**config.mk**
```make
export PLATFORM = asap7
export DESIGN_NAME = gp_lpddr5_ca_decoder
export DESIGN_NICKNAME = d
export VERILOG_FILES = /design/src/rtl/gp_lpddr5_ca_decoder.sv
export SDC_FILE = /design/constraint.sdc
export NUM_CORES = 1
export LEC_CHECK = 0
export BUFFER_PORTS_ARGS = -buffer_cell BUFx2_ASAP7_75t_R
export CAP_MARGIN = 0
export CORE_ASPECT_RATIO = 1.4
export CORE_UTILIZATION = 45
export CORNER = TC
export DETAILED_ROUTE_END_ITERATION = 8
export GPL_ROUTABILITY_DRIVEN = 0
export PLACE_DENSITY = 0.77
export SLEW_MARGIN = 20
export SYNTH_ARGS = -nofsm -noshare
export SYNTH_HDL_FRONTEND = slang
export SYNTH_SLANG_ARGS = --single-unit
```
**constraint.sdc**
```tcl
# times in ps, capacitances in fF
create_clock -name ck_t -period 325 [get_ports ck_t]
set_input_delay 16.25 -clock ck_t [delete_from_list [all_inputs] [get_ports ck_t]]
set_output_delay 16.25 -clock ck_t [all_outputs]
set_load 2 [all_outputs]
```
**src/rtl/gp_lpddr5_ca_decoder.sv**
```systemverilog
// LPDDR5 CS/CA command decoder: merges two- and four-beat commands into a transaction FIFO.
// Optional refresh watchdog enabled by defining GP_LPDDR5_REF_WATCHDOG_EN.
module gp_lpddr5_ca_decoder #(
  parameter int FIFO_DEPTH   = 4,
  parameter int TREFI_CYCLES = 3900
) (
  input  logic                          ck_t,
  input  logic                          ddr_reset_n,
  input  logic                          cs,
  input  logic [6:0]                    ca,
  output logic                          cmd_valid,
  input  logic                          cmd_ready,
  output logic [4:0]                    cmd_code,
  output logic [27:0]                   cmd_payload,
  output logic [$clog2(FIFO_DEPTH):0]   fifo_level,
  output logic                          wck_sync,
  output logic                          err_illegal,
  output logic                          err_overflow,
  output logic                          err_refresh
);

  localparam int PW = $clog2(FIFO_DEPTH);
  localparam int LW = PW + 1;
  localparam logic [LW-1:0] FULL_LVL = LW'(FIFO_DEPTH);

  typedef enum logic [1:0] {S_IDLE, S_BEAT2, S_WAIT2, S_BEAT4} state_e;

  // ACT and MRW double as the first half of their pairs; ACT2/MRW2 only ever appear as beat 3.
  typedef enum logic [4:0] {
    OP_ILL = 5'd0,  OP_ACT = 5'd1,  OP_RD16 = 5'd2,  OP_RD32 = 5'd3,
    OP_WR16 = 5'd4, OP_WR32 = 5'd5, OP_MWR = 5'd6,   OP_CAS = 5'd7,
    OP_MRW = 5'd8,  OP_MRR = 5'd9,  OP_REF = 5'd10,  OP_PRE = 5'd11,
    OP_SRE = 5'd12, OP_MPC = 5'd13, OP_WFF = 5'd14,  OP_RFF = 5'd15,
    OP_PDE = 5'd16, OP_ACT2 = 5'd17, OP_MRW2 = 5'd18
  } op_e;

  function automatic op_e decodeOp(input logic [6:0] b);
    op_e op;
    casez (b)
      7'b111????: op = OP_ACT;
      7'b110????: op = OP_ACT2;
      7'b100????: op = OP_RD16;
      7'b101????: op = OP_RD32;
      7'b011????: op = OP_WR16;
      7'b010????: op = OP_MWR;
      7'b0010???: op = OP_WR32;
      7'b0011???: op = OP_CAS;
      7'b0001101: op = OP_MRW;
      7'b000100?: op = OP_MRW2;
      7'b0001100: op = OP_MRR;
      7'b0001110: op = OP_REF;
      7'b0001111: op = OP_PRE;
      7'b0001011: op = OP_SRE;
      7'b000011?: op = OP_MPC;
      7'b0000011: op = OP_WFF;
      7'b0000010: op = OP_RFF;
      7'b0000001: op = OP_PDE;
      default:    op = OP_ILL;
    endcase
    return op;
  endfunction

  state_e      state_q;
  logic [6:0]  beat1_q, beat2_q, beat3_q;
  logic        err_illegal_q, wck_sync_q;

  op_e         op1, opNow;
  logic        illegal1, pairOk;
  logic        push;
  op_e         pushCode;
  logic [27:0] pushPayload;

  always_comb begin
    op1         = decodeOp(beat1_q);
    opNow       = decodeOp(ca);
    illegal1    = (op1 == OP_ILL) || (op1 == OP_ACT2) || (op1 == OP_MRW2);
    pairOk      = cs && (((op1 == OP_ACT) && (opNow == OP_ACT2)) ||
                         ((op1 == OP_MRW) && (opNow == OP_MRW2)));
    push        = 1'b0;
    pushCode    = OP_ILL;
    pushPayload = '0;
    case (state_q)
      S_BEAT2: begin
        if (!illegal1 && (op1 != OP_ACT) && (op1 != OP_MRW)) begin
          push        = 1'b1;
          pushCode    = op1;
          pushPayload = {beat1_q, ca, 14'h0};
        end
      end
      S_BEAT4: begin
        push        = 1'b1;
        pushCode    = op1;
        pushPayload = {beat1_q, beat2_q, beat3_q, ca};
      end
      default: ;
    endcase
  end

  // Command FSM; a failed pair whose beat has cs=1 is restarted as a new beat 1.
  always_ff @(posedge ck_t or negedge ddr_reset_n) begin
    if (!ddr_reset_n) begin
      state_q       <= S_IDLE;
      beat1_q       <= '0;
      beat2_q       <= '0;
      beat3_q       <= '0;
      err_illegal_q <= 1'b0;
      wck_sync_q    <= 1'b0;
    end else begin
      err_illegal_q <= 1'b0;
      case (state_q)
        S_IDLE: begin
          if (cs) begin
            beat1_q <= ca;
            state_q <= S_BEAT2;
          end
        end
        S_BEAT2: begin
          beat2_q <= ca;
          if (illegal1) begin
            err_illegal_q <= 1'b1;
            state_q       <= S_IDLE;
          end else if ((op1 == OP_ACT) || (op1 == OP_MRW)) begin
            state_q <= S_WAIT2;
          end else begin
            state_q <= S_IDLE;
          end
          if (push && (op1 == OP_CAS)) begin
            case (beat1_q[2:0])
              3'b100, 3'b010, 3'b001: wck_sync_q <= 1'b1;
              3'b111:                 wck_sync_q <= 1'b0;
              default: ;
            endcase
          end
        end
        S_WAIT2: begin
          if (pairOk) begin
            beat3_q <= ca;
            state_q <= S_BEAT4;
          end else begin
            err_illegal_q <= 1'b1;
            if (cs) begin
              beat1_q <= ca;
              state_q <= S_BEAT2;
            end else begin
              state_q <= S_IDLE;
            end
          end
        end
        S_BEAT4: state_q <= S_IDLE;
        default: state_q <= S_IDLE;
      endcase
    end
  end

  logic [32:0]   mem_q [FIFO_DEPTH];
  logic [PW-1:0] wrPtr_q, rdPtr_q;
  logic [LW-1:0] count_q;
  logic          err_overflow_q;
  logic          pop, full, accept;

  assign pop    = (count_q != '0) && cmd_ready;
  assign full   = (count_q == FULL_LVL);
  assign accept = push && (!full || pop);

  // A push into a full FIFO only succeeds when the head leaves on the same edge.
  always_ff @(posedge ck_t or negedge ddr_reset_n) begin
    if (!ddr_reset_n) begin
      for (int i = 0; i < FIFO_DEPTH; i++) mem_q[i] <= '0;
      wrPtr_q        <= '0;
      rdPtr_q        <= '0;
      count_q        <= '0;
      err_overflow_q <= 1'b0;
    end else begin
      err_overflow_q <= push && full && !pop;
      if (accept) begin
        mem_q[wrPtr_q] <= {pushCode, pushPayload};
        wrPtr_q        <= wrPtr_q + 1'b1;
      end
      if (pop) rdPtr_q <= rdPtr_q + 1'b1;
      if (accept && !pop)      count_q <= count_q + 1'b1;
      else if (!accept && pop) count_q <= count_q - 1'b1;
    end
  end

  assign cmd_valid              = (count_q != '0);
  assign {cmd_code, cmd_payload} = mem_q[rdPtr_q];
  assign fifo_level             = count_q;
  assign wck_sync               = wck_sync_q;
  assign err_illegal            = err_illegal_q;
  assign err_overflow           = err_overflow_q;

`ifdef GP_LPDDR5_REF_WATCHDOG_EN
  localparam int WD_LIMIT = 2 * TREFI_CYCLES;
  localparam int WDW      = $clog2(WD_LIMIT + 1);

  logic [WDW-1:0] wdog_q;
  logic           sreHold_q, err_refresh_q;

  // Self-refresh parks the counter at zero until a non-SRE command is pushed.
  always_ff @(posedge ck_t or negedge ddr_reset_n) begin
    if (!ddr_reset_n) begin
      wdog_q        <= '0;
      sreHold_q     <= 1'b0;
      err_refresh_q <= 1'b0;
    end else begin
      err_refresh_q <= 1'b0;
      if (accept) sreHold_q <= (pushCode == OP_SRE);
      if ((accept && ((pushCode == OP_SRE) || (pushCode == OP_REF))) ||
          (sreHold_q && !accept)) begin
        wdog_q <= '0;
      end else if (wdog_q == WDW'(WD_LIMIT - 1)) begin
        wdog_q        <= '0;
        err_refresh_q <= 1'b1;
      end else begin
        wdog_q <= wdog_q + 1'b1;
      end
    end
  end

  assign err_refresh = err_refresh_q;
`else
  assign err_refresh = (TREFI_CYCLES < 0);
`endif

endmodule

```
**asap7_excerpts/config.mk**
```make
# From asap7/config.mk (excerpt)
# The design's config.mk overrides what is set with ?=.
export DONT_USE_CELLS          = *x1p*_ASAP7* *xp*_ASAP7*
export DONT_USE_CELLS          += SDF* ICG*
export IO_PLACER_H             ?= M4
export IO_PLACER_V             ?= M5
export MIN_ROUTING_LAYER       ?= M2
export MIN_CLK_ROUTING_LAYER   ?= M4
export MAX_ROUTING_LAYER       ?= M7
```
**asap7_excerpts/tech.lef**
```lef
# From asap7/lef/asap7_tech_1x_201209.lef (excerpt)
LAYER M1
  TYPE ROUTING ;
  DIRECTION VERTICAL ;
  PITCH 0.036 ;
  WIDTH 0.018 ;
END M1
LAYER M2
  TYPE ROUTING ;
  DIRECTION HORIZONTAL ;
  WIDTH 0.018 ;
  PITCH 0.045 0.036 ;
END M2
LAYER M3
  TYPE ROUTING ;
  DIRECTION VERTICAL ;
  PITCH 0.036 ;
  WIDTH 0.018 ;
END M3
LAYER M4
  TYPE ROUTING ;
  DIRECTION HORIZONTAL ;
  PITCH 0.048 ;
  WIDTH 0.024 ;
END M4
LAYER M5
  TYPE ROUTING ;
  DIRECTION VERTICAL ;
  PITCH 0.048 ;
  WIDTH 0.024 ;
END M5
LAYER M6
  TYPE ROUTING ;
  DIRECTION HORIZONTAL ;
  PITCH 0.064 ;
  WIDTH 0.032 ;
END M6
LAYER M7
  TYPE ROUTING ;
  DIRECTION VERTICAL ;
  PITCH 0.064 ;
  WIDTH 0.032 ;
  TYPE ROUTING ;
  DIRECTION VERTICAL ;
END M7
# From asap7/lef/asap7sc7p5t_28_R_1x_220121a.lef (excerpt)
SITE asap7sc7p5t
  CLASS CORE ;
  SIZE 0.054 BY 0.270 ;
END asap7sc7p5t
```
**asap7_excerpts/setRC.tcl**
```tcl
# From asap7/setRC.tcl (excerpt)
# kohm/um and fF/um, for estimates until the routed wires are extracted.
set_layer_rc -layer M2 -resistance 4.62311E-02 -capacitance 1.84542E-01
set_layer_rc -layer M3 -resistance 3.63251E-02 -capacitance 1.53955E-01
set_layer_rc -layer M4 -resistance 2.03083E-02 -capacitance 1.89434E-01
set_layer_rc -layer M5 -resistance 1.93005E-02 -capacitance 1.71593E-01
set_layer_rc -layer M6 -resistance 1.18619E-02 -capacitance 1.76146E-01
set_layer_rc -layer M7 -resistance 1.25311E-02 -capacitance 1.47030E-01
set_wire_rc -signal -resistance 3.23151E-02 -capacitance 1.73323E-01
set_wire_rc -clock -resistance 5.13971E-02 -capacitance 1.44549E-01
```
**asap7_excerpts/cells.lib**
```liberty
/* An excerpt, not the whole library; the values are those that the flow read. Cells: for some kinds
   of gate, the type with the most instances after synthesis of the first run. It also covers part
   of the worst setup path after layout of the first run. Some of that path's arcs have their delay
   table, with only the index points near the path's slews and loads. Of an arc's conditions, only
   those that set its delay on the path are kept. The other tables are samples, cut to their first
   index points. Units and nominal conditions, the same in each file, are given once. Everything
   else is left out. */
/* asap7/lib/NLDM/asap7sc7p5t_AO_RVT_TT_nldm_211120.lib.gz */
library (asap7sc7p5t_AO_RVT_TT_nldm_211120) {
  delay_model : table_lookup;
  capacitive_load_unit (1,ff);
  leakage_power_unit : "1pW";
  time_unit : "1ps";
  voltage_unit : "1V";
  nom_temperature : 25;
  nom_voltage : 0.7;
  operating_conditions (PVT_0P7V_25C) {
    process : 1;
    temperature : 25;
    voltage : 0.7;
  }
  lu_table_template (delay_template_7x7_x1) {
    variable_1 : input_net_transition;
    variable_2 : total_output_net_capacitance;
  }
  cell (AOI221x1_ASAP7_75t_R) {
    area : 0.20412;
    pin (Y) {
      direction : output;
      function : "(!A1 * !B1 * !C) + (!A1 * !B2 * !C) + (!A2 * !B1 * !C) + (!A2 * !B2 * !C)";
      max_capacitance : 46.08;
      timing () {
        related_pin : "C";
        timing_sense : negative_unate;
        timing_type : combinational;
        when : "(A1 * !A2 * B1 * !B2)";
        cell_fall (delay_template_7x7_x1) {
          index_1 ("20, 40");
          index_2 ("2.88, 5.76");
          values ( \
            "26.2954, 40.6007", \
            "33.3513, 47.5374" \
          );
        }
      }
    }
    pin (A1) {
      direction : input;
      capacitance : 0.882277;
    }
    pin (A2) {
      direction : input;
      capacitance : 0.835462;
    }
    pin (B1) {
      direction : input;
      capacitance : 0.88196;
    }
    pin (B2) {
      direction : input;
      capacitance : 0.841105;
    }
    pin (C) {
      direction : input;
      capacitance : 0.869254;
    }
  }
}
/* asap7/lib/NLDM/asap7sc7p5t_INVBUF_RVT_TT_nldm_220122.lib.gz */
library (asap7sc7p5t_INVBUF_RVT_TT_nldm_211120) {
  lu_table_template (delay_template_7x7_x1) {
    variable_1 : input_net_transition;
    variable_2 : total_output_net_capacitance;
  }
  cell (BUFx12f_ASAP7_75t_R) {
    area : 0.26244;
    pin (Y) {
      direction : output;
      function : "A";
      max_capacitance : 368.64;
      timing () {
        related_pin : "A";
        timing_sense : positive_unate;
        timing_type : combinational;
        cell_fall (delay_template_7x7_x1) {
          index_1 ("20, 40, 80, 160");
          index_2 ("5.76, 11.52");
          values ( \
            "21.6225, 23.9807", \
            "27.5888, 30.0249", \
            "35.7581, 38.3931", \
            "46.9161, 49.8208" \
          );
        }
      }
    }
    pin (A) {
      direction : input;
      capacitance : 2.34288;
    }
  }
  cell (INVx1_ASAP7_75t_R) {
    area : 0.04374;
    leakage_power () {
      value : 51.1588;
    }
    pin (Y) {
      direction : output;
      function : "!A";
      max_capacitance : 46.08;
    }
    pin (A) {
      direction : input;
      capacitance : 0.619928;
    }
  }
}
/* asap7/lib/NLDM/asap7sc7p5t_OA_RVT_TT_nldm_211120.lib.gz */
library (asap7sc7p5t_OA_RVT_TT_nldm_211120) {
  power_lut_template (power_template_7x7_x1) {
    variable_1 : input_transition_time;
    variable_2 : total_output_net_capacitance;
  }
  cell (OAI21x1_ASAP7_75t_R) {
    area : 0.11664;
    leakage_power () {
      value : 140.085;
    }
    pin (Y) {
      direction : output;
      function : "(!A1 * !A2) + (!B)";
      max_capacitance : 46.08;
      internal_power () {
        related_pin : "B";
        when : "(!A1 * A2)";
        rise_power (power_template_7x7_x1) {
          index_1 ("5, 10");
          index_2 ("0.72, 1.44");
          values ( \
            "0.340016, 0.343668", \
            "0.330112, 0.336726" \
          );
        }
      }
    }
    pin (A1) {
      direction : input;
      capacitance : 1.1124;
    }
    pin (A2) {
      direction : input;
      capacitance : 0.952497;
    }
    pin (B) {
      direction : input;
      capacitance : 1.25069;
    }
  }
}
/* asap7/lib/NLDM/asap7sc7p5t_SEQ_RVT_TT_nldm_220123.lib */
library (asap7sc7p5t_SEQ_RVT_TT_nldm_220123) {
  power_lut_template (passive_power_template_7x1) {
    variable_1 : input_transition_time;
  }
  cell (DFFASRHQNx1_ASAP7_75t_R) {
    area : 0.37908;
    leakage_power () {
      value : 288.555;
    }
    pin (QN) {
      direction : output;
      function : "IQN";
      max_capacitance : 46.08;
    }
    pin (CLK) {
      direction : input;
      capacitance : 0.462899;
      internal_power () {
        when : "(!D * !RESETN * !SETN * !QN)";
        rise_power (passive_power_template_7x1) {
          index_1 ("5, 10");
          values ( \
            "0.267014, 0.264108" \
          );
        }
      }
    }
    pin (D) {
      direction : input;
      capacitance : 0.561679;
    }
    pin (RESETN) {
      direction : input;
      capacitance : 0.73979;
    }
    pin (SETN) {
      direction : input;
      capacitance : 1.07945;
    }
    ff (IQN,IQNN) {
      clear : "!SETN";
      clocked_on : "CLK";
      next_state : "!D";
      preset : "!RESETN";
    }
  }
}
/* asap7/lib/NLDM/asap7sc7p5t_SIMPLE_RVT_TT_nldm_211120.lib.gz */
library (asap7sc7p5t_SIMPLE_RVT_TT_nldm_211120) {
  lu_table_template (delay_template_7x7_x1) {
    variable_1 : input_net_transition;
    variable_2 : total_output_net_capacitance;
  }
  cell (NAND3x2_ASAP7_75t_R) {
    area : 0.2916;
    pin (Y) {
      direction : output;
      function : "(!A) + (!B) + (!C)";
      max_capacitance : 92.16;
      timing () {
        related_pin : "C";
        timing_sense : negative_unate;
        timing_type : combinational;
        cell_rise (delay_template_7x7_x1) {
          index_1 ("10, 20");
          index_2 ("2.88, 5.76, 11.52");
          values ( \
            "19.3712, 25.4416, 37.1671", \
            "22.8768, 28.9642, 40.6986" \
          );
        }
      }
    }
    pin (A) {
      direction : input;
      capacitance : 2.64384;
    }
    pin (B) {
      direction : input;
      capacitance : 2.58437;
    }
    pin (C) {
      direction : input;
      capacitance : 2.38467;
    }
  }
  cell (OR4x1_ASAP7_75t_R) {
    area : 0.10206;
    pin (Y) {
      direction : output;
      function : "(A) + (B) + (C) + (D)";
      max_capacitance : 46.08;
      timing () {
        related_pin : "B";
        timing_sense : positive_unate;
        timing_type : combinational;
        cell_fall (delay_template_7x7_x1) {
          index_1 ("10, 20, 40");
          index_2 ("1.44, 2.88");
          values ( \
            "39.434, 46.0291", \
            "41.6042, 48.1986", \
            "46.2311, 52.866" \
          );
        }
      }
    }
    pin (A) {
      direction : input;
      capacitance : 0.596175;
    }
    pin (B) {
      direction : input;
      capacitance : 0.551855;
    }
    pin (C) {
      direction : input;
      capacitance : 0.547777;
    }
    pin (D) {
      direction : input;
      capacitance : 0.567232;
    }
  }
}
```
Use of the excerpt's cells after synthesis of the first run
{"lib_cell": "DFFASRHQNx1", "n": 165, "area_um2": 62.548}
{"lib_cell": "OAI21x1", "n": 97, "area_um2": 11.314}
{"lib_cell": "INVx1", "n": 92, "area_um2": 4.024}
{"lib_cell": "OR4x1", "n": 61, "area_um2": 6.226}
{"lib_cell": "NAND3x2", "n": 1, "area_um2": 0.292}
{"lib_cell": "AOI221x1", "n": 1, "area_um2": 0.204}
{"lib_cell": "other types (34)", "n": 508, "area_um2": 49.382}
{"lib_cell": "all cells", "n": 925, "area_um2": 133.990}

Slew, load and delay along the final worst setup path of the first run
With extracted wires. A load is pins plus wire; the timer also models wire resistance, so a delay can differ from the table's value at that load.
{"block": "layout_path_start", "kind": "reg-to-reg", "launch_clock_arrival_ps": 85.8}
{"lib_cell": "DFFASRHQNx1", "pins": "CLK->QN", "edges": "rise->fall", "input_wire_delay_ps": 0.0, "in_slew_ps": 16.1, "fanout": 4, "load_fF": 3.06, "arc_delay_ps": 71.8, "out_arrival_ps": 157.5}
{"lib_cell": "BUFx6f", "pins": "A->Y", "edges": "fall->fall", "input_wire_delay_ps": 0.2, "in_slew_ps": 39.7, "fanout": 3, "load_fF": 5.41, "arc_delay_ps": 29.0, "out_arrival_ps": 186.8}
{"lib_cell": "NAND3x2", "pins": "C->Y", "edges": "fall->rise", "input_wire_delay_ps": 0.5, "in_slew_ps": 12.3, "fanout": 3, "load_fF": 2.96, "arc_delay_ps": 20.3, "out_arrival_ps": 207.5}
{"lib_cell": "AOI221x1", "pins": "C->Y", "edges": "rise->fall", "input_wire_delay_ps": 0.3, "in_slew_ps": 25.9, "fanout": 3, "load_fF": 3.07, "arc_delay_ps": 29.1, "out_arrival_ps": 236.9}
{"lib_cell": "BUFx3", "pins": "A->Y", "edges": "fall->fall", "input_wire_delay_ps": 0.5, "in_slew_ps": 52.3, "fanout": 3, "load_fF": 2.49, "arc_delay_ps": 32.6, "out_arrival_ps": 270.0}
{"lib_cell": "OA31x2", "pins": "A3->Y", "edges": "fall->fall", "input_wire_delay_ps": 0.1, "in_slew_ps": 11.9, "fanout": 7, "load_fF": 11.24, "arc_delay_ps": 43.0, "out_arrival_ps": 313.1}
{"lib_cell": "BUFx12f", "pins": "A->Y", "edges": "fall->fall", "input_wire_delay_ps": 2.4, "in_slew_ps": 49.2, "fanout": 7, "load_fF": 6.55, "arc_delay_ps": 29.2, "out_arrival_ps": 344.8}
{"lib_cell": "OR4x1", "pins": "B->Y", "edges": "fall->fall", "input_wire_delay_ps": 2.2, "in_slew_ps": 12.9, "fanout": 1, "load_fF": 1.94, "arc_delay_ps": 42.3, "out_arrival_ps": 389.2}
{"lib_cell": "OAI21x1", "pins": "B->Y", "edges": "fall->rise", "input_wire_delay_ps": 0.3, "in_slew_ps": 23.7, "fanout": 1, "load_fF": 1.01, "arc_delay_ps": 11.6, "out_arrival_ps": 401.1}
{"block": "layout_path_end", "t_arrival_ps": 401.2, "t_required_ps": 389.7, "setup_slack_ps": -11.5}

==> results by stage, run 1 <==
CTS:
- The buffer cell driving the clock tree root is BUFx4.
- TritonCTS built the clock tree.
- For the worst-skew pair, the clock arrives at the later sink with an insertion delay of around 87 ps.
- The register clock-pin slew on the reported worst setup and hold paths is 17 ps.
- The level count of the clock H-tree is 4.
- The number of buffers added by the clock tree synthesis step is 17.
- The maximum buffer depth of the clock tree is 2.
- The clock drives 165 sinks.

Synth:
- After Yosys synthesis, XOR and XNOR cells account for 0.718% of the synthesized area.
- The gate count of the mapped netlist is approximately 900.
- The adder-cell area share of the yosys netlist is 0%.
- The dominant combinational cell family by area after synthesis is compound AO/OA/AOI/OAI gates.
- After synthesis, the largest area contributor takes up 46.7% of total cell area.
- In the synthesized netlist the async set-or-reset flop fraction comes to 100%.
- The most frequent cell after synthesis is DFFASRHQNx1.
- The leading area contributor after synthesis is DFFASRHQNx1.
- The per-instance average area after synthesis is approximately 0.14 sq um.
- The most used flip-flop cell after synthesis is DFFASRHQNx1.
- The synthesized netlist contains 40 unique library cells.
- The simple-gate portion of the synthesized area is between 15 and 20%.
- Counting instances in the post-synthesis netlist gives the leading cell types as DFFASRHQNx1, OAI21x1, INVx1.
- Synthesis inferred roughly 170 register bits.
- The mapped netlist covers approximately 130 sq um.
- In the post-synthesis netlist, the biggest area contributors are DFFASRHQNx1, OAI21x1, AO21x1.
- For this run, the number of Yosys warnings is 1.
- Summing the areas of all compound-gate instances in the mapped netlist gives between 20% and 30% of the synthesized area.
- The register area share after synthesis is 46.7%.

Floorplanning:
- The floorplan has between 70 and 80 rows.
- The die boundary width is roughly 17 um.
- The placeable core area is between 200 and 300 sq um.
- The boundary pin count is 52.
- From bottom edge to top edge, the die measures 22.4 um.
- The die covers around 370 sq um.
- The initial utilization of the core area, before any placement, comes to between 40% and 50%.

Power:
- The design draws ~3000 uW.
- The analysis attributes to cell leakage a power of approximately 0.13 uW.
- Per report_power, the combinational group accounts for around 52% of the total.
- IR analysis of the VDD net gives a maximum drop of about 5400 uV.
- The sequential share of power is a little under a third.
- Net switching is about two fifths of the power.
- The clock network accounts for 17.4% of the total power.
- The net switching power is 1150 uW.
- In this run the power density over the cells is 17,800 nW/um^2.
- The internal power contribution is 1830 uW.

Timing:
- The fraction of the cycle the final worst path needs is 104%.
- The slack of the critical path is -11.5 ps.
- The clock period minus worst slack is 336 ps.
- In this run the tightest slew margin relative to its limit is roughly 37%.
- The post-route worst hold slack is ~11 ps.
- The post-route clock skew is 5.96 ps.
- The number of setup violations in the final report is about 130.
- The number of pins exceeding their max-slew limit in the final report is 0.
- The fmax is around 3 GHz.
- Setup repair after global routing could not meet its margin everywhere.
- The number of endpoints with negative hold slack in the final report came to 0.
- The transition time of the tightest slew-check pin is 201 ps.

Global routing:
- The first global-routing pass estimated around 4700 um of wire.
- For this run the aggregate overflow at the end of global routing stands at 0.
- Entering global routing, the biggest net connects between 40 and 50 pins.
- The number of global-route vias before repair is 8,825.
- For this run, the total global-route usage over all layers was measured as approximately a tenth.

Routing:
- The starting DRC count in detailed routing is between 300 and 400.
- In the final routing, the length of wire on M2 measures 987 um.
- The first detailed-routing pass took 4 iterations.
- After detailed routing, the number of remaining DRC violations is 0.
- Summed over all nets, wire length on M3 after detailed routing comes to roughly 1800 um.
- After detailed routing, the average wire length per cell comes to 2.32 um.
- The via count normalized by instance count is approximately 7.3.
- Wires add up to 3250 um.
- The length of routed M4 wiring is 414 um.
- In this run the remaining antenna-violating nets after routing total 0.
- The via count of the routed design is just over 10,000.

Place:
- The setup slack after placement is -6.45 ps.
- The HPWL reported at the end of detailed placement is 1950 um.
- The count of buffers added on input and output ports is 50.

Final layout:
- Compared with the post-synthesis result, the final layout area differs by 25.1%.
- The area of combinational cells with multiple inputs is roughly 61 sq um.
- The repair_antennas step left the layout with diodes totalling 0.
- The count of filler cells inserted in the layout is approximately 1,400.
- The total number of nets in the final design is 1,251.
- Cells fill a little under three fifths of the core in the end.
- The share of layout cells above drive strength 1 is around 30%.
- The sequential cells in the finished layout cover a total of between 60 and 70 sq um.

Worst setup path:
- The worst setup path is launched from a flip-flop.
- The data arrival time of the worst path is between 400 and 500 ps.
- The cell class contributing the biggest share of worst-path delay is buffers and inverters.
- The buffer and inverter count on the worst path is 3.
- The required time reported for the critical path endpoint is a little under 400 ps.
- The critical path's largest stage delay is between 70 and 80 ps.
- The sort of element at the end of the critical path is a flip-flop.
- The biggest fanout along the worst timing path is 7.
- The slowest library cell on the worst path is DFFASRHQNx1.
- The critical path goes through BUFx6f, NAND3x2, AOI221x1, BUFx3, OA31x2, BUFx12f, OR4x1, OAI21x1.
- The worst setup path is of the flip-flop to flip-flop kind.

Job:
- The max-capacitance violation count is 0.

Min path:
- The min-delay analysis places its worst path in the category input port to flip-flop.

Run status:
- The flow ran to the end, but the final reports show violations.
- The checks that failed: negative setup slack.
-- worst min-delay path, delay by kind of cell --
family | cells | cell delay (ps)
buf+inv | 4 | 69
compound gates | 1 | 25
-- cells by family after synthesis --
logic type	Yosys count
DFF	165
buffers and inverters	177
AOI/OAI and AO/OA	326
xor gates and xnor gates	6
other	2
and+or+nand+nor	249
-- power by group through the flow --
stage                     clock network, uW  registers (uW)  logic, uW
after global routing                    538             922       1610
final                                   519             911       1550
after CTS                               518             910       1350
after detailed placement                  0             932       1300
after floorplan                           0             908       1030
after global placement                    0             927       1290
-- timing repair --
item                       in CTS  in global routing
cloned                          3                 25
pin swaps                       5                 58
setup buffers                  10                 17
setup endpoints to repair     113                177
resized for setup               6                115
hold buffers                   34                  4
hold endpoints to repair      125                  5
-- state kept, by name, summed over array words and instances, names as in the netlist --
signal        cells
mem_q           132
beat1_q           7
beat2_q           7
beat3_q           7
fifo_level        3
rdPtr_q           2
state_q           2
wrPtr_q           2
err_illegal       1
err_overflow      1
wck_sync          1
-- cells in the final DEF, fill, tap and decap left out, types with 18 or more instances in the layout --
master       count
AO21x1          89
AOI21x1         40
BUFx10          18
BUFx2           68
BUFx3           77
BUFx6f          41
DFFASRHQNx1    165
INVx1           91
NAND2x1         53
NOR2x1          51
OA211x2         36
OA21x2          43
OAI21x1         97
OR3x1           43
OR4x1           61
TIEHIx1        165
-- layer usage --
| metal | track usage (%) | share of wire, % |
|---|---|---|
| M7 | 0 | 0 |
| M6 | 0 | 0 |
| M3 | 21.6 | 55 |
| M4 | 2.43 | 13 |
| M5 | 1.82 | 1.6 |
| M2 | 21.4 | 30 |
-- stage by stage --
| step | setup TNS, ps | std cells | cell area [sq um] |
|---|---|---|---|
| finish | -566 | 1403 | 168 |
| global route | -1962 | 1403 | 168 |
| CTS | -64.3 | 1359 | 160 |
| detailed placement | -193 | 1280 | 150 |
| global placement | -181 | 1280 | 150 |
| floorplan | -142 | 1089 | 141 |
-- worst paths after layout --
check	startpoint	end	slack, ps	cells past startpoint
setup / recovery	beat1_q[5]$_DFFE_PN0P_	mem_q[60]$_DFFE_PN0P_	-11	8
hold / removal	cs	beat1_q[4]$_DFFE_PN0P_	11	5
setup reg to reg	beat1_q[5]$_DFFE_PN0P_	mem_q[60]$_DFFE_PN0P_	-11	8
hold reg to reg	mem_q[100]$_DFFE_PN0P_	mem_q[100]$_DFFE_PN0P_	56	1
max in group asynchronous	ddr_reset_n	mem_q[3]$_DFFE_PN0P_	208	6
min in group asynchronous	ddr_reset_n	mem_q[10]$_DFFE_PN0P_	23	6
-- final cells by class --
type                    count  area share, %
tie cells                 166           4.33
clock buffers              26           2.77
well taps                 150           2.61
clock inverters             6          0.296
multi-input cells         582           36.2
repair buffers            214           14.0
inverters                  94           2.49
flip-flops and latches    165           37.3
No activity file was read; power rests on OpenSTA's default activity.
==> run 2: changes to the inputs <==
--- a/config.mk
+++ b/config.mk
@@ -13,6 +13,7 @@
 export DETAILED_ROUTE_END_ITERATION = 8
 export GPL_ROUTABILITY_DRIVEN = 0
 export PLACE_DENSITY = 0.77
+export SETUP_SLACK_MARGIN = 50.0
 export SLEW_MARGIN = 20
 export SYNTH_ARGS = -nofsm -noshare
 export SYNTH_HDL_FRONTEND = slang
==> run 2 against run 1 <==
Via count increased by 1.3%; the run still ends with negative setup slack unresolved; routed wire length increased by 6.7%; largest power group unchanged; sequential power about the same; setup slack improved by 0.94 ps; count of clock-buffer cells in the layout decreased by 3; final area decreased by 0.43%.
==> results by stage, run 2 (synthesis results as in run 1) <==
Run status:
- The flow ran to the end, but the final reports show violations.
- The final reports fail on negative setup slack.

Routing:
- The starting DRC count in detailed routing is 280 (-18%).
- The count of nets left with antenna violations after detail routing is 0 (unchanged).
- The length of routed M4 wiring is 484 um (+17%).
- The remaining routing DRC violations was 0 (unchanged).
- The mean routed wirelength per cell came to 2.50 um (+7.9%).
- The via count of the routed design is 10,400 (+1.3%).
- The via count normalized by instance count was 7.53 (+2.5%).
- The number of detailed-routing iterations run before antenna repair is 6 (+2).
- The total wirelength of the detailed-routed design is 3470 um (+6.7%).
- The length of routed wiring on M2 came to 973 um (-1.4%).
- The M3 wirelength from detailed routing is 1910 um (+6.5%).

CTS:
- The level count of the clock H-tree is 4 (unchanged).
- The maximum buffer depth of the clock tree is 2 (unchanged).
- The number of sinks on the clock net is 165 (unchanged).
- The register clock-pin slew on the reported worst setup and hold paths came to 16 ps (about the same).
- The CTS tree is built.
- The number of buffers added by the clock tree synthesis step was 17 (unchanged).
- The insertion delay of the later-clocked pin in the worst-skew pair is 88 ps (about the same).
- The buffer cell driving the clock tree root is BUFx4.

Floorplanning:
- The die boundary width is 16.6 um (unchanged).
- The die boundary height is 22.4 um (unchanged).
- The count of standard-cell rows came to 75 (unchanged).
- The placeable core area is 294 sq um (unchanged).
- The overall die area came to 372 sq um (unchanged).
- The boundary pin count is 52 (unchanged).
- The effective utilization at floorplan was 45.6% (unchanged).

Global routing:
- The combined global-route utilization of all metal layers is 11.2% (+1.4 points).
- The final global-route overflow total was 0 (unchanged).
- The largest net degree at the start of global routing was 90 (+110%).
- The global-route wire length before repair came to 5220 um (+12%).
- The number of global-route vias before repair is 9,319 (+5.6%).

Power:
- The largest voltage drop on the vdd net came to 6220 uV (+16%).
- The leakage power was 0.130 uW (-0.23%).
- The ratio of total power to cell area is 17,900 nW/um^2 (+1.1%).
- The total power after layout was 3000 uW (+0.63%).

Timing:
- The slack of the critical path is -10.6 ps (+0.944 ps).
- The post-route worst hold slack was 2.82 ps (-7.99 ps).
- The worst slew margin relative to its limit was 38.7% (+1.4 points).
- The fraction of the cycle the final worst path needs is 103% (-0.29 points).
- The post-route clock skew came to 5.96 ps (-0.000420 ps).
- The number of endpoints with negative hold slack in the final report is 0 (unchanged).
- The fmax is 2.98 GHz (+0.28%).
- The number of pins exceeding their max-slew limit in the final report was 0 (unchanged).
- Setup repair after global routing could not meet its margin everywhere.
- The transition time of the tightest slew-check pin is 196 ps (-4.59 ps).
- The number of setup violations in the final report is 132 (+5.6%).
- The clock period minus worst slack is 336 ps (-0.944 ps).

Worst setup path:
- The biggest fanout along the worst timing path is 20 (+13).
- The critical path's largest stage delay was 74 ps (+2 ps).
- The worst flop-to-flop path startpoint is beat1_q[5]$_DFFE_PN0P_.
- The kind of start point of the critical path is a flip-flop.
- The data arrival time of the worst path is 400 ps (about the same).
- The worst setup path is of the flip-flop to flip-flop kind.
- The sort of element at the end of the critical path is a flip-flop.
- The launch point of the worst path is beat1_q[5]$_DFFE_PN0P_.
- On the critical path, the stage with the largest delay is an instance of DFFASRHQNx1.
- The required time reported for the critical path endpoint is 389 ps (about the same).
- The signal on the critical path passes through AND3x2, AND4x1, OR3x1, OA31x2, BUFx6f, NOR2x2, BUFx12f, OAI21x1.

Job:
- The max-capacitance violation count is 0 (unchanged).

Place:
- The port buffer count is 50 (unchanged).
- The HPWL reported at the end of detailed placement is 1930 um (-1.1%).

Min path:
- In this run the worst hold path is classified as input port to async pin.

Final layout:
- In the layout the commonest cells are DFFASRHQNx1, TIEHIx1, OAI21x1.
- The antenna diode count came to 0 (unchanged).
- Compared with the post-synthesis result, the final layout area differs by 24.6%.
- The number of flip-flops under the largest register name is 132 (unchanged).
- The total number of nets in the final design is 1,235 (-1.3%).
- The register ranked first by flip-flop count is mem_q.
- The share of layout cells above drive strength 1 is 28.6% (-1.2 points).
[run 2: worst max-delay path, delay by kind of cell, from the launching register on]
family                 cells  cell delay [ps]
and+or+nand+nor            4              116
buffers and inverters      2               54
DFF                        1               74
AOI/OAI and AO/OA          2               55
[run 2: stage by stage]
step                TNS [ps]  util (%)  setup slack [ps]  std cells  area [sq um]
floorplan               -142         -             -3.15       1089           142
detailed placement      -578      50.7             -11.5       1272           149
global route           -1578      56.8             -15.0       1387           167
CTS                    -20.4      56.2             -2.07       1377           165
global placement        -213      50.7             -9.55       1272           149
finish                  -607      56.8             -10.6       1387           167
[run 2: power by group]
group	internal (uW)	switching, uW	leakage (uW)
logic	764	797	0.0960
registers	767	145	0.0268
clock network	283	239	0.00727
[run 2: area by class of cell]
| type | instances | area [sq um] |
|---|---|---|
| Timing Repair Buffer | 197 | 22.9 |
| Tap cell | 150 | 4.37 |
| Clock buffer | 23 | 4.30 |
| Fill cell | 1361 | 127 |
| Multi-Input combinational cell | 583 | 60.6 |
| Inverter | 94 | 4.16 |
| Tie cell | 166 | 7.26 |
| Sequential cell | 165 | 62.5 |
| Clock inverter | 9 | 0.802 |
[run 2: metal layers]
layer	track usage (%)	share of wire [%]	up-vias
M5	2.96	2.7	4
M4	2.71	14	98
M7	0	0	-
M3	25.3	55	898
M6	0	0.058	0
M1	-	-	3629
M2	23.3	28	5813
[run 2: worst paths after layout]
| check | cells past startpoint | slack (ps) | end |
|---|---|---|---|
| max | 8 | -11 | mem_q[125]$_DFFE_PN0P_ |
| min | 5 | 3 | mem_q[24]$_DFFE_PN0P_ |
| max reg2reg | 8 | -11 | mem_q[125]$_DFFE_PN0P_ |
| min reg2reg | 1 | 56 | mem_q[107]$_DFFE_PN0P_ |
| max in group asynchronous | 5 | 242 | beat2_q[3]$_DFFE_PN0P_ |
| min in group ck_t | 5 | 8 | beat1_q[4]$_DFFE_PN0P_ |
[run 2: repair_timing]
action	CTS	global route
resized for setup	110	8
endpoints found under the setup margin	187	187
hold buffers	37	0
gates cloned	23	5
pin swaps	39	24
setup buffers	13	5
endpoints found under the hold margin	116	0
==> run 3: changes to the inputs <==
--- a/config.mk
+++ b/config.mk
@@ -12,7 +12,7 @@
 export CORNER = TC
 export DETAILED_ROUTE_END_ITERATION = 8
 export GPL_ROUTABILITY_DRIVEN = 0
-export PLACE_DENSITY = 0.77
+export PLACE_DENSITY = 0.75
 export SETUP_SLACK_MARGIN = 50.0
 export SLEW_MARGIN = 20
 export SYNTH_ARGS = -nofsm -noshare
==> constraint.sdc (replaced) <==
# times in ps, capacitances in fF
create_clock -name ck_t -period 370 [get_ports ck_t]
set_input_delay 18.5 -clock ck_t [delete_from_list [all_inputs] [get_ports ck_t]]
set_output_delay 18.5 -clock ck_t [all_outputs]
set_load 2 [all_outputs]
==> run 3 against run 2 <==
The flow now finishes without violations; via count is 1.4% lower; final area is 0.24% lower; worst hold slack better by 7.7 ps; sequential cell count unchanged; total power decreased by 15%; clock skew rose by 0.54 ps; critical path type unchanged; largest cell class unchanged.
==> results by stage, run 3 (synthesis results as in run 1) <==
Floorplanning:
- The placeable core area is 294 sq um (unchanged).
- The count of standard-cell rows is 75 (unchanged).
- The boundary pin count is 52 (unchanged).
- The effective utilization at floorplan is 45.6% (unchanged).
- The overall die area was 372 sq um (unchanged).
- The die boundary width was 16.6 um (unchanged).
- The die boundary height was 22.4 um (unchanged).

Final layout:
- Counting flops per register, the top entry is mem_q.
- In the layout the commonest cells are DFFASRHQNx1, TIEHIx1, OAI21x1.
- The total number of nets in the final design is 1,239 (+0.32%).
- Compared with the post-synthesis result, the final layout area differs by 24.3%.
- The number of flip-flops under the largest register name came to 132 (unchanged).
- The share of layout cells above drive strength 1 is 29.2% (+0.55 points).
- The antenna diode count is 0 (unchanged).
- The final standard cell area without fillers is 167 sq um (-0.24%).

Min path:
- The type of the tightest min-delay check is input port to flip-flop.

Routing:
- The remaining routing DRC violations is 0 (unchanged).
- The total wirelength of the detailed-routed design is 3350 um (-3.4%).
- The via count normalized by instance count is 7.40 (-1.7%).
- The number of detailed-routing iterations run before antenna repair is 4 (-2).
- The via count of the routed design came to 10,300 (-1.4%).
- The count of nets left with antenna violations after detail routing was 0 (unchanged).
- The length of routed wiring on M2 is 1030 um (+5.4%).
- The M3 wirelength from detailed routing is 1840 um (-3.8%).
- The starting DRC count in detailed routing is 281 (+0.36%).
- The mean routed wirelength per cell was 2.41 um (-3.7%).
- The length of routed M4 wiring is 423 um (-13%).

Power:
- The largest voltage drop on the vdd net is 4920 uV (-21%).
- The internal power contribution is 1550 uW (-15%).
- The combinational cell fraction of total power was 50.4% (-1.7 points).
- The part of the power in the clock network came to 18.1% (+0.7 points).
- The leakage power is 0.129 uW (-0.64%).
- The total power after layout is 2550 uW (-15%).
- The ratio of total power to cell area is 15,300 nW/um^2 (-15%).
- The sequential share of power came to 31.4% (+1.0 points).
- The net switching power is 997 uW (-16%).
- The net switching fraction of the power is 39.2% (-0.24 points).

CTS:
- CTS placed an instance of BUFx4 at the clock tree root.
- The level count of the clock H-tree was 4 (unchanged).
- The insertion delay of the later-clocked pin in the worst-skew pair was 88 ps (about the same).
- The register clock-pin slew on the reported worst setup and hold paths is 17 ps (about the same).
- The maximum buffer depth of the clock tree is 2 (unchanged).
- TritonCTS built the clock tree.
- The number of sinks on the clock net is 165 (unchanged).
- The number of buffers added by the clock tree synthesis step is 17 (unchanged).

Place:
- The total cell area at the placement stage was 147 sq um (-1.5%).
- The port buffer count is 50 (unchanged).
- The HPWL reported at the end of detailed placement is 1920 um (-0.61%).

Timing:
- Setup repair after global routing could not meet its margin everywhere.
- The fmax is 2.91 GHz (-2.3%).
- The final setup TNS is 0 ps (+607 ps).
- The worst slew margin relative to its limit was 42.3% (+3.6 points).
- The transition time of the tightest slew-check pin is 185 ps (-11.6 ps).
- The fraction of the cycle the final worst path needs is 92.8% (-10 points).
- The post-route clock skew came to 6.50 ps (+0.537 ps).
- The number of setup violations in the final report is 0 (-100%).
- The number of endpoints with negative hold slack in the final report is 0 (unchanged).
- The number of pins exceeding their max-slew limit in the final report came to 0 (unchanged).
- The clock period minus worst slack is 343 ps (+7.76 ps).

Worst setup path:
- The biggest fanout along the worst timing path is 14 (-30%).
- Walking the worst path, the cells encountered are INVx2, AO21x1, AOI221x1, BUFx3, OA31x2, BUFx6f, BUFx12f, OR4x1, OAI21x1.
- The worst setup path is launched from a flip-flop.
- The slowest library cell on the worst path is DFFASRHQNx1.
- The worst setup path is captured at a flip-flop.
- The critical path's largest stage delay came to 77 ps (+3 ps).
- The start-to-end type of the worst setup path is flip-flop to flip-flop.
- The data arrival time of the worst path is 409 ps (+9 ps).
- The required time reported for the critical path endpoint is 436 ps (+46 ps).

Global routing:
- The final global-route overflow total is 0 (unchanged).
- The largest net degree at the start of global routing was 82 (-8.9%).
- The global-route wire length before repair is 4880 um (-6.6%).
- The combined global-route utilization of all metal layers is 10.3% (-0.88 points).
- The number of global-route vias before repair is 8,910 (-4.4%).

Job:
- The max-capacitance violation count is 0 (unchanged).

Run status:
- The flow ran to the end, and the final reports show no timing, DRC or antenna violations.
## run 3: cell types whose count changed in the layout (fill, tap and decap cells not counted), sizes merged
cell and change:
OA31 +2, BUF +8, AND4 -1, AO31 -1
INV -4
## run 3: final timing paths
path	startpoint	end	slack (ps)	depth (start not counted)
worst max register to register	beat1_q[3]$_DFFE_PN0P_	mem_q[25]$_DFFE_PN0P_	27	9
worst min-delay path	cs	state_q[0]$_DFFE_PN0P_	11	6
min in group asynchronous	ddr_reset_n	beat1_q[1]$_DFFE_PN0P_	15	6
worst max-delay path	beat1_q[3]$_DFFE_PN0P_	mem_q[25]$_DFFE_PN0P_	27	9
worst min register to register	mem_q[121]$_DFFE_PN0P_	mem_q[121]$_DFFE_PN0P_	56	1
max in group asynchronous	ddr_reset_n	rdPtr_q[0]$_DFFE_PN0P_	269	6
## run 3: worst max-delay path: cells and delay by family, from the launching register on
kind / cells / cell delay, ps
buffers and inverters: 4 / 100
DFF: 1 / 77
AOI/OAI and AO/OA: 4 / 95
and+or+nand+nor: 1 / 42
## run 3: stage by stage
step | hold WS [ps] | worst slack (ps) | utilization [%] | cells
3_3_place_gp | 39.8 | 9.11 | 49.9 | 1251
3_5_place_dp | 39.2 | 6.11 | 49.9 | 1251
2_1_floorplan | -2.66 | 41.8 | - | 1089
6_report | 10.5 | 26.7 | 56.6 | 1391
5_1_grt | 3.41 | 20.5 | 56.6 | 1391
4_1_cts | 0.0970 | 37.0 | 54.5 | 1347
## run 3: power groups by stage
stage          sequential [uW]  combinational [uW]  clock [uW]
6_report                   800                1280         461
3_5_place_dp               817                1100           0
4_1_cts                    800                1210         463
2_1_floorplan              798                 904           0
3_3_place_gp               813                1100           0
5_1_grt                    810                1340         479
## run 3: final cells by class
cell class / count / area, sq um
Clock buffer: 27 / 4.77
Clock inverter: 5 / 0.437
Multi-Input combinational cell: 583 / 60.8
Sequential cell: 165 / 62.5
Timing Repair Buffer: 201 / 22.2
Tap cell: 150 / 4.37
Tie cell: 166 / 7.26
Fill cell: 1407 / 128
Inverter: 94 / 4.23
## run 3: per-layer routing
layer	part of all wire (%)	vias to the layer above	global-route usage, %
M1	-	3637	-
M2	31	5786	22.5
M3	55	818	23.0
M4	13	56	2.15
M5	1.8	0	2.39
M6	0	0	0
M7	0	-	0
## run 3: repair_timing
item / CTS / global route
hold endpoints to repair: 117 / 4
hold buffers: 30 / 4
cloned: 12 / 19
resized for setup: 59 / 50
pin swaps: 12 / 57
setup buffers: 22 / 21
endpoints found under the setup margin: 178 / 175
